$ cat config.mk
export PLATFORM = ihp-sg13g2
export DESIGN_NAME = alu_share_arbiter_flat
export DESIGN_NICKNAME = d
export VERILOG_FILES = /design/src/rtl/alu_share_arbiter_if.sv /design/src/rtl/alu_share_arbiter.sv /design/src/flat_wrapper.sv
export SDC_FILE = /design/constraint.sdc
export NUM_CORES = 1
export LEC_CHECK = 0
export BUFFER_PORTS_ARGS = -buffer_cell sg13g2_buf_2
export CAP_MARGIN = 30
export CORE_UTILIZATION = 43
export DETAILED_ROUTE_END_ITERATION = 16
export PLACE_DENSITY_LB_ADDON = 0.3
export SYNTH_ARGS = -nofsm -noshare
export SYNTH_HDL_FRONTEND = slang
export SYNTH_SLANG_ARGS = --single-unit
$ cat constraint.sdc
create_clock -name clk -period 0.8 [get_ports clk]
set_input_delay 0.16 -clock clk [delete_from_list [all_inputs] [get_ports clk]]
set_output_delay 0.16 -clock clk [all_outputs]
set_load 0.01 [all_outputs]
$ cat src/rtl/alu_share_arbiter_if.sv
// Requester, ALU and response bundle for the shared-ALU arbiter.
// The slave modport is the arbiter's view; the master modport is the surrounding fabric.
interface alu_share_arbiter_if #(
  parameter int W = 16
);
  logic         req0_valid;
  logic         req0_ready;
  logic [W-1:0] req0_ain;
  logic [W-1:0] req0_bin;
  logic [1:0]   req0_op;

  logic         req1_valid;
  logic         req1_ready;
  logic [W-1:0] req1_ain;
  logic [W-1:0] req1_bin;
  logic [1:0]   req1_op;

  logic [W-1:0] alu_ain;
  logic [W-1:0] alu_bin;
  logic [1:0]   alu_op;
  logic [W-1:0] alu_out;
  logic [2:0]   alu_z;

  logic         rsp_valid;
  logic         rsp_ready;
  logic         rsp_id;
  logic [W-1:0] rsp_out;
  logic [2:0]   rsp_z;

  modport slave (
    input  req0_valid, req0_ain, req0_bin, req0_op,
    output req0_ready,
    input  req1_valid, req1_ain, req1_bin, req1_op,
    output req1_ready,
    output alu_ain, alu_bin, alu_op,
    input  alu_out, alu_z,
    output rsp_valid, rsp_id, rsp_out, rsp_z,
    input  rsp_ready
  );

  modport master (
    output req0_valid, req0_ain, req0_bin, req0_op,
    input  req0_ready,
    output req1_valid, req1_ain, req1_bin, req1_op,
    input  req1_ready,
    input  alu_ain, alu_bin, alu_op,
    output alu_out, alu_z,
    input  rsp_valid, rsp_id, rsp_out, rsp_z,
    output rsp_ready
  );
endinterface

$ cat src/rtl/alu_share_arbiter.sv
// Two-requester arbiter in front of one combinational 16-bit ALU: capture winner,
// execute for one cycle, then hold result/status until the consumer takes it.
module alu_share_arbiter #(
  parameter int W         = 16,
  parameter int PRIO_MODE = 0
) (
  input  logic                clk,
  input  logic                reset_n,
  alu_share_arbiter_if.slave  bus
);

  typedef enum logic [1:0] {
    IDLE = 2'd0,
    EXEC = 2'd1,
    RESP = 2'd2
  } state_t;

  state_t state;
  state_t state_nxt;

  logic gnt_vld;
  logic gnt_id;
  logic accept;
  logic last;

  logic ready0;
  logic ready1;
  logic rsp_vld;

  logic signed [W-1:0] ain_p0;
  logic signed [W-1:0] bin_p0;
  logic [1:0]          op_p0;
  logic                id_p0;

  logic signed [W-1:0] out_p1;
  logic [2:0]          z_p1;

  // Winner selection; "lst" is the requester served most recently.
  function automatic logic pick_id(input logic v0, input logic v1, input logic lst);
    if (PRIO_MODE != 0) return !v0;
    if (v0 && v1)       return !lst;
    return v1 && !v0;
  endfunction

  always_comb begin
    gnt_vld = bus.req0_valid | bus.req1_valid;
    gnt_id  = pick_id(bus.req0_valid, bus.req1_valid, last);
    accept  = (state == IDLE) && gnt_vld;
  end

  always_ff @(posedge clk or negedge reset_n) begin
    if (!reset_n) state <= IDLE;
    else          state <= state_nxt;
  end

  always_comb begin
    state_nxt = state;
    case (state)
      IDLE:    if (gnt_vld) state_nxt = EXEC;
      EXEC:    state_nxt = RESP;
      RESP:    if (bus.rsp_ready) state_nxt = IDLE;
      default: state_nxt = IDLE;
    endcase
  end

  always_comb begin
    ready0  = 1'b0;
    ready1  = 1'b0;
    rsp_vld = 1'b0;
    case (state)
      IDLE: begin
        ready0 = gnt_vld && !gnt_id;
        ready1 = gnt_vld &&  gnt_id;
      end
      RESP:    rsp_vld = 1'b1;
      default: ;
    endcase
  end

  // p0: operand capture at the granting edge
  always_ff @(posedge clk or negedge reset_n) begin
    if (!reset_n) begin
      ain_p0 <= '0;
      bin_p0 <= '0;
      op_p0  <= '0;
      id_p0  <= 1'b0;
      last   <= 1'b1;
    end else if (accept) begin
      ain_p0 <= gnt_id ? bus.req1_ain : bus.req0_ain;
      bin_p0 <= gnt_id ? bus.req1_bin : bus.req0_bin;
      op_p0  <= gnt_id ? bus.req1_op  : bus.req0_op;
      id_p0  <= gnt_id;
      last   <= gnt_id;
    end
  end

  // p1: ALU result and status latched at the end of the execute cycle
  always_ff @(posedge clk or negedge reset_n) begin
    if (!reset_n) begin
      out_p1 <= '0;
      z_p1   <= '0;
    end else if (state == EXEC) begin
      out_p1 <= bus.alu_out;
      z_p1   <= bus.alu_z;
    end
  end

  assign bus.alu_ain    = ain_p0;
  assign bus.alu_bin    = bin_p0;
  assign bus.alu_op     = op_p0;
  assign bus.req0_ready = ready0;
  assign bus.req1_ready = ready1;
  assign bus.rsp_valid  = rsp_vld;
  assign bus.rsp_id     = id_p0;
  assign bus.rsp_out    = out_p1;
  assign bus.rsp_z      = z_p1;

endmodule

$ cat src/flat_wrapper.sv
// flat-port wrapper written by rule: the top's interface ports become plain ports
module alu_share_arbiter_flat 
#(
  parameter int W         = 16,
  parameter int PRIO_MODE = 0
)
  (clk, reset_n, bus_req0_valid, bus_req0_ain, bus_req0_bin, bus_req0_op, bus_req0_ready, bus_req1_valid, bus_req1_ain, bus_req1_bin, bus_req1_op, bus_req1_ready, bus_alu_ain, bus_alu_bin, bus_alu_op, bus_alu_out, bus_alu_z, bus_rsp_valid, bus_rsp_id, bus_rsp_out, bus_rsp_z, bus_rsp_ready);
  alu_share_arbiter_if #(.W(W)) bus_i ();
  input  logic clk;
  input  logic reset_n;
  input wire logic [$bits(bus_i.req0_valid)-1:0] bus_req0_valid;
  input wire logic [$bits(bus_i.req0_ain)-1:0] bus_req0_ain;
  input wire logic [$bits(bus_i.req0_bin)-1:0] bus_req0_bin;
  input wire logic [$bits(bus_i.req0_op)-1:0] bus_req0_op;
  output wire logic [$bits(bus_i.req0_ready)-1:0] bus_req0_ready;
  input wire logic [$bits(bus_i.req1_valid)-1:0] bus_req1_valid;
  input wire logic [$bits(bus_i.req1_ain)-1:0] bus_req1_ain;
  input wire logic [$bits(bus_i.req1_bin)-1:0] bus_req1_bin;
  input wire logic [$bits(bus_i.req1_op)-1:0] bus_req1_op;
  output wire logic [$bits(bus_i.req1_ready)-1:0] bus_req1_ready;
  output wire logic [$bits(bus_i.alu_ain)-1:0] bus_alu_ain;
  output wire logic [$bits(bus_i.alu_bin)-1:0] bus_alu_bin;
  output wire logic [$bits(bus_i.alu_op)-1:0] bus_alu_op;
  input wire logic [$bits(bus_i.alu_out)-1:0] bus_alu_out;
  input wire logic [$bits(bus_i.alu_z)-1:0] bus_alu_z;
  output wire logic [$bits(bus_i.rsp_valid)-1:0] bus_rsp_valid;
  output wire logic [$bits(bus_i.rsp_id)-1:0] bus_rsp_id;
  output wire logic [$bits(bus_i.rsp_out)-1:0] bus_rsp_out;
  output wire logic [$bits(bus_i.rsp_z)-1:0] bus_rsp_z;
  input wire logic [$bits(bus_i.rsp_ready)-1:0] bus_rsp_ready;
  assign bus_i.req0_valid = bus_req0_valid;
  assign bus_i.req0_ain = bus_req0_ain;
  assign bus_i.req0_bin = bus_req0_bin;
  assign bus_i.req0_op = bus_req0_op;
  assign bus_req0_ready = bus_i.req0_ready;
  assign bus_i.req1_valid = bus_req1_valid;
  assign bus_i.req1_ain = bus_req1_ain;
  assign bus_i.req1_bin = bus_req1_bin;
  assign bus_i.req1_op = bus_req1_op;
  assign bus_req1_ready = bus_i.req1_ready;
  assign bus_alu_ain = bus_i.alu_ain;
  assign bus_alu_bin = bus_i.alu_bin;
  assign bus_alu_op = bus_i.alu_op;
  assign bus_i.alu_out = bus_alu_out;
  assign bus_i.alu_z = bus_alu_z;
  assign bus_rsp_valid = bus_i.rsp_valid;
  assign bus_rsp_id = bus_i.rsp_id;
  assign bus_rsp_out = bus_i.rsp_out;
  assign bus_rsp_z = bus_i.rsp_z;
  assign bus_i.rsp_ready = bus_rsp_ready;
  alu_share_arbiter #(.W(W), .PRIO_MODE(PRIO_MODE)) u_core (.clk(clk), .reset_n(reset_n), .bus(bus_i));
endmodule
Word-level counts from Yosys, hierarchy flattened

Cells that the tools add are included.

Register bits after elaboration: 57
Latch bits: 0
Bits in writable memories: 0
Memory bits (read-only): 0
Input port bits: 92
Output and inout port bits: 57
Word-level logic and storage cells: 35
Memories kept: 0

$add $sub $neg: 0
Multipliers: 0
Div/mod/pow operators: 0
Order comparisons: 0
Equality and inequality tests: 4
Shifts and indexed selects: 0
Muxes and demuxes: 12
Bitwise operators: 1
Reduce and logical (&&, ||, !) cells: 10

Operators by type and width:

| kind               | number |
|---|---|
| $mux 16            | 2 |
| $mux 1             | 6 |
| $mux 2             | 3 |
| $pmux 2 s3         | 1 |
| $logic_and 1x1->1  | 5 |
| $logic_not 1->1    | 3 |
| $eq 2x1->1 const B | 1 |
| $eq 2x2->1 const B | 1 |
| $logic_not 2->1    | 1 |
| $ne 2x1->1 const B | 1 |
| $ne 2x2->1 const B | 1 |
| $reduce_and 2->1   | 1 |
| $or 1x1->1         | 1 |

Logic depth before layout (Yosys ltp)

Gate-level depths: netlist of the first run.

Word-level depth: 6
Gate-level depth with buffers: 6
Gate-level depth less buffers: 3

Least setup slack after synthesis of the first run

No wires, ideal clock.

Kind: reg2reg
From: register u_core.state[0]
To: register u_core.out_p1[0] (netlist: u_core.bus.rsp_out[0])
Data arrival time: 0.635 ns
Slack: 0.044 ns
Stages on the path, launching flop included: 4
Cells stage by stage: dfrbpq_1 nor2b_1 buf_2 mux2_1

Longest elaborated chain between the ends: 1

RTL lines:

| item                   | line                     | source |
|---|---|---|
| from (decl)            | alu_share_arbiter.sv:18  | `state_t state;` |
| from (signal assigned) | alu_share_arbiter.sv:53  | `else state <= state_nxt;` |
| $eq 2x1->1             | alu_share_arbiter.sv:102 | `end else if (state == EXEC) begin` |
| to (signal assigned)   | alu_share_arbiter.sv:103 | `out_p1 <= bus.alu_out;` |
| to (decl)              | alu_share_arbiter.sv:35  | `logic signed [W-1:0] out_p1;` |

Every way passes these cells.
A chain may end at the register's enable or synchronous reset.

Worst setup path in the final report of the first run

From: register u_core.state[1]
To: output port bus_req0_ready

Longest elaborated chain between the ends: 2

RTL lines:

| item            | line                    | source |
|---|---|---|
| $logic_not 2->1 | alu_share_arbiter.sv:70 | `case (state)` |
| $mux 1          | alu_share_arbiter.sv:70 |  |
| to (decl)       | flat_wrapper.sv:15      | `output wire logic [$bits(bus_i.req0_ready)-1:0] bus_req0_ready;` |

Every way passes these cells.

==> summary.md, run 1 <==
| Metric | Value |
|---|---|
| # fillers | `516` |
| First-pass DRT Iterations | `4` |
| Synth Net Count | `351` |
| Vias in the first global route | `3121` |
| Row count | `28` |
| Final Util | `73.0%` |
| Via count | `2973` |
| Max Transition Viols Final | `0` |
| Failing checks | `max-fanout violations, negative setup slack` |
| Area delta synth->final | `64.7%` |
| Cell area after synthesis | `5090 sq um` |
| WL/cell | `27.4 um` |
| DP Area | `7130 sq um` |
| Placed Cells incl. Taps | `453` |
| Yosys top cell area share | `54.9%` |
| DIE HEIGHT | `144 um` |
| Worst VDD drop | `22.9 mV` |
| Syn_area_per_cell | `19.7 sq um` |
| Fraction of layout cells with a size suffix above 1 | `49.7%` |
| Die area | `20700 sq um` |
| Nets | `608` |
| CTS Buf Count | `17` |
| N_taps | `0` |
| H-Tree Depth | `4` |
| Rel. slew slack | `92.4%` |
| First-pass GRT wire length | `20700 um` |
| Sequential share of the synthesized area | `54.9%` |
| Overflow after GRT | `0` |
| Flops & latches, synth | `57` |
| Sink Count | `57` |
| WL final | `14300 um` |
| Die W | `144 um` |
| Initial antenna violation count | `0` |
| Fin cells | `521` |
| Final setup viols | `45` |
| Clock latency on the worst-skew pair | `0.33 ns` |
| Max-cap viol count | `0` |
| Residual DRC | `0` |
| CP Launch Type | `flop` |
| Starting Density | `44.3%` |
| GRT Total Usage | `9.08%` |
| Cell variety after synth | `20` |
| Critical Path Sink Type | `output port` |
| TritonCTS clock tree | `built` |
| Final instance area | `8380 sq um` |
| Port Buffers | `148` |
| Cells after Synth | `259` |
| Antenna-violating nets left | `0` |
| Largest cells by area after synthesis | `dfrbpq_1, nand4_1, mux2_1` |
| Sum Neg Setup Slack | `-5.83 ns` |
| Clock skew | `0.00226 ns` |
| I/O pins | `149` |
| Longest Clk Path Bufs | `2` |
| Fin. Hold Viols | `0` |
| Clock root cell | `buf_4` |
| FMAX | `0.937 GHz` |
| Hold Crit Class | `in -> reg` |
| Pin count of the biggest net entering global routing | `17` |
| Least-Margin Pin Slew | `0.191 ns` |
| Pwr/cell area | `1850 nW/um^2` |
| Area leader, netlist | `dfrbpq_1` |
| Critical Path Fanout Max | `3` |
| YS warnings | `1` |
| CP arrival | `0.91 ns` |
| Hpwl dp | `10900 um` |
| CP Class | `reg -> out` |
| Max-fanout violation count | `1` |
| Outcome | `finished with violations` |
| Leak | `282 nW` |
| Crit share post-route | `133%` |
| Minimum clock period | `1.07 ns` |
| RSZ-0062 raised after global routing | `true` |
| Diode count | `0` |
| Core Box Area | `11500 sq um` |
| Setup slack after layout | `-0.267 ns` |
| Via/cell ratio | `5.71` |
| Clock slew seen by the registers of the worst setup and hold paths | `0.03 ns` |
| First DRT Iteration DRCs | `233` |
| Global placer's final weighted congestion | `0.540` |
| Critical Path RT | `0.64 ns` |
-- synthesized netlist by cell type --
cell           count
nand4_1           68
dfrbpq_1          57
nand3_1           34
o21ai_1           34
mux2_1            19
buf_2             14
buf_8              6
buf_1              5
buf_4              5
a21o_1             3
and3_1             2
inv_1              2
nor2_2             2
nor2b_1            2
buf_16             1
dlygate4sd1_1      1
nand2_2            1
nand2b_1           1
nand2b_2           1
or2_1              1
-- kinds of logic (layout without fill, tap and decap cells) --
family | Yosys count | in the layout | share of synthesized area [%]
simple gates | 112 | 112 | 22.7
flops | 57 | 57 | 54.9
buf+inv | 34 | 296 | 8.81
mux | 19 | 19 | 6.77
compound gates | 37 | 37 | 6.81
-- state kept, by name, summed over array words and instances (netlist names) --
register	count
u_core.bus.alu_ain	16
u_core.bus.alu_bin	16
u_core.bus.rsp_out	16
u_core.bus.rsp_z	3
u_core.bus.alu_op	2
u_core.state	2
u_core.bus.rsp_id	1
u_core.last	1
-- placed cells by master (no fill, tap or decap), types with 5 or more instances in the layout --
master and instances:
buf_8 62, o21ai_1 34, buf_4 8, buf_16 5, dfrbpq_2 32, dfrbpq_1 25
inv_1 9, buf_2 146, nand4_1 68, nand3_1 34, buf_1 64, mux2_1 19
-- metrics by stage --
stage               setup WS (ns)  hold WS (ns)  power [mW]
floorplan                  0.0436         0.257        8.77
global placement          -0.0535         0.305        11.3
detailed placement        -0.0601         0.309        11.4
CTS                        -0.279       0.00688        14.6
global route               -0.334      0.000109        16.3
finish                     -0.267        0.0239        15.5
-- final cells by class --
cell class / count / area [sq um] / area share [%]
inverter: 2 / 10.9 / 0.130
clock buffer: 17 / 392 / 4.67
clock inverter: 7 / 38.1 / 0.454
multi-input combinational: 168 / 1860 / 22.2
sequential: 57 / 2850 / 34.0
timing repair buffer: 270 / 3240 / 38.6
-- path summary, 6_finish.rpt --
check	cells past startpoint	end	start	slack (ns)
worst max-delay path	4	bus_req0_ready	u_core.state[1]	-0.27
worst min-delay path	3	u_core.bus.alu_bin[6]	bus_req0_bin[6]	0.02
worst max register to register	10	u_core.state[1]	u_core.state[0]	-0.21
worst min register to register	2	u_core.bus.alu_ain[11]	u_core.bus.alu_ain[11]	0.31
max in group asynchronous	3	u_core.bus.alu_ain[15]	reset_n	0.48
min in group asynchronous	1	u_core.bus.alu_bin[9]	reset_n	0.09
-- per-layer routing --
layer   track usage, %  wire (um)
Metal5               0          0
Metal4               0        375
Metal3            14.5       6160
Metal2            22.8       7760
-- worst max-delay path: stages, from the launching register on --
cell and delay (ns):
dfrbpq_2 0.19, nor2_2 0.08, buf_8 0.09, and3_1 0.13
buf_2 0.09
-- report_power, final --
| part | switching [mW] | internal [mW] |
|---|---|---|
| Combinational | 2.63 | 4.05 |
| Clock | 0.845 | 1.53 |
| Sequential | 0.526 | 5.95 |
-- repair_timing --
action / 4_1_cts / 5_1_grt
pin swaps: 45 / 28
resized for setup: 20 / 48
setup buffers: 17 / 29
hold endpoints to repair: 0 / 2
hold buffers: 0 / 2
endpoints found under the setup margin: 53 / 105
gates cloned: 0 / 0
(Power assumes the default switching activity.)
==> inputs of run 2 (changes only) <==
- CORE_UTILIZATION: 43 -> 48
- SLEW_MARGIN: default -> 15
- clock period: 0.8 -> 1.2 ns (I/O delays scaled with it)
==> summary.md, run 2 (synthesized netlist as in run 1, its figures left out) <==
| Metric | Value |
|---|---|
| Placed Cells incl. Taps | `435 (was 453)` |
| Rel. slew slack | `84.8% (was 92.4%)` |
| Worst VDD drop | `10.8 mV (was 22.9 mV)` |
| CTS Buf Count | `17 (unchanged)` |
| Diode count | `0 (unchanged)` |
| Max-cap viol count | `0 (unchanged)` |
| Leak | `240 nW (was 282 nW)` |
| Grt peak-use layer | `Metal2 (unchanged)` |
| Critical Path RT | `0.96 ns (was 0.64 ns)` |
| Via/cell ratio | `6.09 (was 5.71)` |
| Clock slew seen by the registers of the worst setup and hold paths | `0.03 ns (about the same)` |
| WL/cell | `29.3 um (was 27.4 um)` |
| Crit share post-route | `94.6%` |
| Final setup viols | `0 (was 45)` |
| First-pass GRT wire length | `20500 um (was 20700 um)` |
| WL final | `13600 um (was 14300 um)` |
| CP Buf/Inv Count | `1 (was 2)` |
| Commonest non-fill, non-tap cell in the layout | `buf_2 (unchanged)` |
| Pwr/cell area | `1240 nW/um^2 (was 1850 nW/um^2)` |
| Nets | `551 (was 608)` |
| Routing usage on Metal2 | `24.3% (was 22.8%)` |
| Longest Clk Path Bufs | `2 (unchanged)` |
| Metal4 Track Usage GR | `0% (unchanged)` |
| Clock latency on the worst-skew pair | `0.33 ns (about the same)` |
| CP cell instances | `nor2_2, and3_1, buf_2 (was nor2_2, buf_8, and3_1, buf_2)` |
| Max-fanout violation count | `1 (unchanged)` |
| Clock skew | `0.00249 ns (was 0.00226 ns)` |
| Global placer's final weighted congestion | `0.576 (was 0.540)` |
| Outcome | `finished with violations (unchanged)` |
| TritonCTS clock tree | `built (unchanged)` |
| CP Launch Type | `flop (unchanged)` |
| CP arrival | `0.89 ns (was 0.91 ns)` |
| Via count | `2828 (was 2973)` |
| Sink Count | `57 (unchanged)` |
| Failing checks | `max-fanout violations (was max-fanout violations, negative setup slack)` |
| Critical Path Fanout Max | `4 (was 3)` |
| DIE HEIGHT | `138 um (was 144 um)` |
| Critical Path Sink Type | `output port (unchanged)` |
| CP max stage delay | `0.19 ns (about the same)` |
| Crit-path slowest cell | `dfrbpq_2 (unchanged)` |
| I/O pins | `149 (unchanged)` |
| Post-CTS Hold Buffers | `0 (unchanged)` |
| Die area | `19000 sq um (was 20700 sq um)` |
| N_taps | `0 (unchanged)` |
| Pin count of the biggest net entering global routing | `17 (unchanged)` |
| GRT Total Usage | `9.71% (was 9.08%)` |
| Crit path max-delay family | `simple AND/OR/NAND/NOR gates (unchanged)` |
| Clock root cell | `buf_4 (unchanged)` |
| Hpwl dp | `10800 um (was 10900 um)` |
| H-Tree Depth | `4 (unchanged)` |
| Vias in the first global route | `2920 (was 3121)` |
| Residual DRC | `0 (unchanged)` |
| Row count | `26 (was 28)` |
| Starting Density | `50.7% (was 44.3%)` |
| Port Buffers | `148 (unchanged)` |
| Area delta synth->final | `37.4% (was 64.7%)` |
| First DRT Iteration DRCs | `208 (was 233)` |
| Most frequent cells in the layout | `buf_2, nand4_1, dfrbpq_1, buf_1 (was buf_2, nand4_1, buf_1, buf_8)` |
| Least-Margin Pin Slew | `0.380 ns (was 0.191 ns)` |
| Fin cells | `464 (was 521)` |
| Hold Crit Class | `in -> reg (unchanged)` |
| RSZ-0062 raised after global routing | `false (was true)` |
| Minimum clock period | `1.13 ns` |
| Sum Neg Setup Slack | `0 ns (was -5.83 ns)` |
| Hold_ws | `0.0930 ns (was 0.0239 ns)` |
| Metal3 Usage GRT | `15.6% (was 14.5%)` |
| Antenna-violating nets left | `0 (unchanged)` |
| FMAX | `0.881 GHz` |
| Fin. Hold Viols | `0 (unchanged)` |
| Die W | `138 um (was 144 um)` |
| First-pass DRT Iterations | `4 (unchanged)` |
| Core Box Area | `10000 sq um (was 11500 sq um)` |
| Total power draw | `8.71 mW (was 15.5 mW)` |
| Overflow after GRT | `0 (unchanged)` |
| Initial antenna violation count | `0 (unchanged)` |
| Max Transition Viols Final | `0 (unchanged)` |
| Fraction of layout cells with a size suffix above 1 | `40.9% (was 49.7%)` |
| CP Class | `reg -> out (unchanged)` |
==> run 2: changes by cell type in the layout (fill, tap and decap cells not counted), moves of 2 or more <==
cell           change
buf_4              -4
dfrbpq_2          -29
dfrbpq_1          +29
buf_16             -5
buf_1             -17
buf_8             -43
dlygate4sd3_1      -2
buf_2             +14
==> run 2: path summary, 6_finish.rpt <==
check | start | endpoint | slack (ns) | depth (start not counted)
hold reg to reg | u_core.bus.rsp_out[5] | u_core.bus.rsp_out[5] | 0.32 | 1
setup / recovery | u_core.state[1] | bus_req1_ready | 0.07 | 3
hold / removal | bus_req0_ain[3] | u_core.bus.alu_ain[3] | 0.09 | 3
max in group asynchronous | reset_n | u_core.bus.alu_bin[6] | 0.72 | 3
setup reg to reg | u_core.state[1] | u_core.bus.alu_bin[10] | 0.14 | 6
min in group asynchronous | reset_n | u_core.bus.rsp_out[11] | 0.15 | 1
==> run 2: tightest hold or removal path: cells and delay by family <==
kind,cells,cell delay [ns]
AND/OR/NAND/NOR,2,0.09
buffers and inverters,1,0.06
==> run 2: timing repair <==
action | in CTS | in global routing
setup buffers | 2 | 3
pin swaps | 1 | 2
gates resized for setup | 0 | 3
setup endpoints to repair | 2 | 2
==> run 2: report_power, final <==
| part | switching, mW | internal [mW] |
|---|---|---|
| Combinational | 1.47 | 1.44 |
| Clock | 0.579 | 1.02 |
| Sequential | 0.314 | 3.88 |
==> run 2: cell type report <==
class | count | area [sq um]
flip-flops and latches | 57 | 2800
multi-input cells | 168 | 1850
clock inverters | 7 | 38.1
inverters | 2 | 10.9
repair buffers | 213 | 1910
clock buffers | 17 | 392
fillers | 486 | 3050
==> run 2: layer usage <==
layer	share of wire (%)	wire, um
Metal5	0	0
Metal2	49	6690
Metal4	4.5	614
Metal3	46	6290
==> run 2: stage by stage <==
stage / instance area, sq um / worst slack, ns / utilization [%]
floorplan: 5090 / 0.386 / -
global placement: 6520 / 0.166 / 64.9
detailed placement: 6520 / 0.135 / 64.9
CTS: 6970 / 0.00114 / 69.3
global route: 6990 / 0.000710 / 69.6
finish: 6990 / 0.0652 / 69.6
==> inputs of run 3 (changes only) <==
- CAP_MARGIN: 30 -> default
- CORE_UTILIZATION: 48 -> 43
- clock period: 1.2 -> 0.9 ns (I/O delays scaled with it)
==> summary.md, run 3 (synthesized netlist as in run 1, its figures left out) <==
| Metric | Value |
|---|---|
| Outcome | `finished with violations (unchanged)` |
| Failing checks | `max-fanout violations, negative setup slack (was max-fanout violations)` |
| Max-cap viol count | `0 (unchanged)` |
| Core Box Area | `11500 sq um (was 10000 sq um)` |
| Critical Path Fanout Max | `4 (unchanged)` |
| # fillers | `547 (was 486)` |
| H-Tree Depth | `4 (unchanged)` |
| Clock slew seen by the registers of the worst setup and hold paths | `0.03 ns (about the same)` |
| First-pass GRT wire length | `20600 um (was 20500 um)` |
| WL/cell | `29.2 um (was 29.3 um)` |
| Port Buffers | `148 (unchanged)` |
| P_sw | `3.44 mW (was 2.37 mW)` |
| Clk pwr share | `15.8% (was 18.4%)` |
| RSZ-0062 raised after global routing | `true (was false)` |
| Row count | `28 (was 26)` |
| CP Class | `reg -> out (unchanged)` |
| Clock root cell | `buf_4 (unchanged)` |
| TritonCTS clock tree | `built (unchanged)` |
| CP Launch Type | `flop (unchanged)` |
| CP Buf/Inv Count | `2 (was 1)` |
| GRT Total Usage | `9.17% (was 9.71%)` |
| Global placer's final weighted congestion | `0.541 (was 0.576)` |
| DIE HEIGHT | `144 um (was 138 um)` |
| Setup slack after layout | `-0.212 ns (was 0.0652 ns)` |
| Via count | `2903 (was 2828)` |
| Reg-to-reg slack, setup | `-0.14 ns (was 0.14 ns)` |
| First-pass DRT Iterations | `4 (unchanged)` |
| FMAX | `0.899 GHz` |
| Pwr/cell area | `1700 nW/um^2 (was 1240 nW/um^2)` |
| Least-Margin Pin Slew | `0.241 ns (was 0.380 ns)` |
| Critical Path RT | `0.72 ns (was 0.96 ns)` |
| Area delta synth->final | `53.4% (was 37.4%)` |
| CP max stage delay | `0.19 ns (about the same)` |
| Fraction of layout cells with a size suffix above 1 | `47.8% (was 40.9%)` |
| Worst VDD drop | `15.9 mV (was 10.8 mV)` |
| Pre-CTS setup slack | `-0.00873 ns (was 0.135 ns)` |
| Internal Power | `9.84 mW (was 6.34 mW)` |
| CP cell instances | `nor2_2, buf_8, and3_1, buf_2 (was nor2_2, and3_1, buf_2)` |
| Clock skew | `0.00977 ns (was 0.00249 ns)` |
| First DRT Iteration DRCs | `193 (was 208)` |
| Vias in the first global route | `3043 (was 2920)` |
| Crit-path slowest cell | `dfrbpq_2 (unchanged)` |
| Longest Clk Path Bufs | `2 (unchanged)` |
| Leak | `306 nW (was 240 nW)` |
| Diode count | `0 (unchanged)` |
| Via/cell ratio | `6.09 (about the same)` |
| Rel. slew slack | `90.4% (was 84.8%)` |
| Overflow after GRT | `0 (unchanged)` |
| Crit share post-route | `124%` |
| Crit path max-delay family | `simple AND/OR/NAND/NOR gates (unchanged)` |
| N_taps | `0 (unchanged)` |
| Flop pwr share | `42.2% (was 48.1%)` |
| Fin. Hold Viols | `0 (unchanged)` |
| Initial antenna violation count | `0 (unchanged)` |
| Most frequent cells in the layout | `buf_2, nand4_1, dfrbpq_1, buf_8 (was buf_2, nand4_1, dfrbpq_1, buf_1)` |
| Critical Path Sink Type | `output port (unchanged)` |
| Nets | `564 (was 551)` |
| Max Transition Viols Final | `0 (unchanged)` |
| CP arrival | `0.93 ns (was 0.89 ns)` |
| CTS Buf Count | `17 (unchanged)` |
| Commonest non-fill, non-tap cell in the layout | `buf_2 (unchanged)` |
| Max-fanout violation count | `1 (unchanged)` |
| Hpwl dp | `10800 um (about the same)` |
| Hold Crit Class | `in -> reg (unchanged)` |
| WL final | `13900 um (was 13600 um)` |
| Die area | `20700 sq um (was 19000 sq um)` |
| Die W | `144 um (was 138 um)` |
| Logic pwr share | `42.0% (was 33.5%)` |
| Pin count of the biggest net entering global routing | `17 (unchanged)` |
| Switch share | `25.9% (was 27.2%)` |
| Final Util | `68.0% (was 69.6%)` |
| Antenna-violating nets left | `0 (unchanged)` |
| I/O pins | `149 (unchanged)` |
| Clock latency on the worst-skew pair | `0.34 ns (was 0.33 ns)` |
| Final setup viols | `53 (was 0)` |
| Starting Density | `44.3% (was 50.7%)` |
| Residual DRC | `0 (unchanged)` |
| Minimum clock period | `1.11 ns` |
| Sink Count | `57 (unchanged)` |
| Post-CTS Hold Buffers | `0 (unchanged)` |
-- run 3: changes by cell type in the layout (fill, tap and decap cells not counted), sizes merged --
cell,change
buf,+13
-- run 3: final timing paths --
check                      depth (start not counted)                   start                      to
min in group asynchronous                          1                 reset_n   u_core.bus.alu_bin[2]
max                                                4         u_core.state[1]          bus_req0_ready
min reg2reg                                        2  u_core.bus.alu_bin[14]  u_core.bus.alu_bin[14]
min                                                3        bus_req0_ain[13]  u_core.bus.alu_ain[13]
max reg2reg                                        7         u_core.state[0]  u_core.bus.alu_ain[11]
max in group asynchronous                          2                 reset_n  u_core.bus.alu_ain[14]
-- run 3: power by group through the flow --
stage / Clock, mW / Combinational, mW / Sequential (mW)
after floorplan: 0 / 2.03 / 5.77
after global placement: 0 / 4.16 / 5.58
after detailed placement: 0 / 4.22 / 5.61
after CTS: 2.13 / 5.19 / 5.61
after global routing: 2.25 / 5.95 / 5.70
final: 2.10 / 5.57 / 5.60
-- run 3: area by class of cell --
class	count	area, sq um	share of cell area, %
Timing Repair Buffer	226	2710	34.8
Multi-Input combinational cell	168	1850	23.8
Inverter	2	10.9	0.139
Clock buffer	17	392	5.02
Sequential cell	57	2800	35.8
Clock inverter	7	38.1	0.488
-- run 3: what timing repair did --
item,CTS,global route
setup buffers,16,6
gates resized for setup,32,20
setup endpoints to repair,9,45
pin swaps,61,29
-- run 3: tightest hold or removal path, cell delays in order --
cell and delay [ns]:
buf_2 0.06, nand4_1 0.03, nand3_1 0.06
-- run 3: through the flow --
stage	total power, mW	setup TNS (ns)	instance area (sq um)	hold WS, ns	cells
after floorplan	7.79	0	5090	0.277	259
after global placement	9.75	0	6810	0.308	438
after detailed placement	9.83	-0.0107	6810	0.309	438
after CTS	12.9	-1.03	7640	0.0272	473
after global routing	13.9	-6.35	7810	0.00156	477
final	13.3	-4.11	7810	0.0386	477
-- run 3: per-layer routing --
metal	track usage (%)	vias to the layer above	routed length [um]	part of all wire, %
Metal1	-	1479	-	-
Metal2	23.4	1359	7510	54
Metal3	14.3	63	6070	44
Metal4	0.0452	2	316	2.3
Metal5	0	-	12	0.086
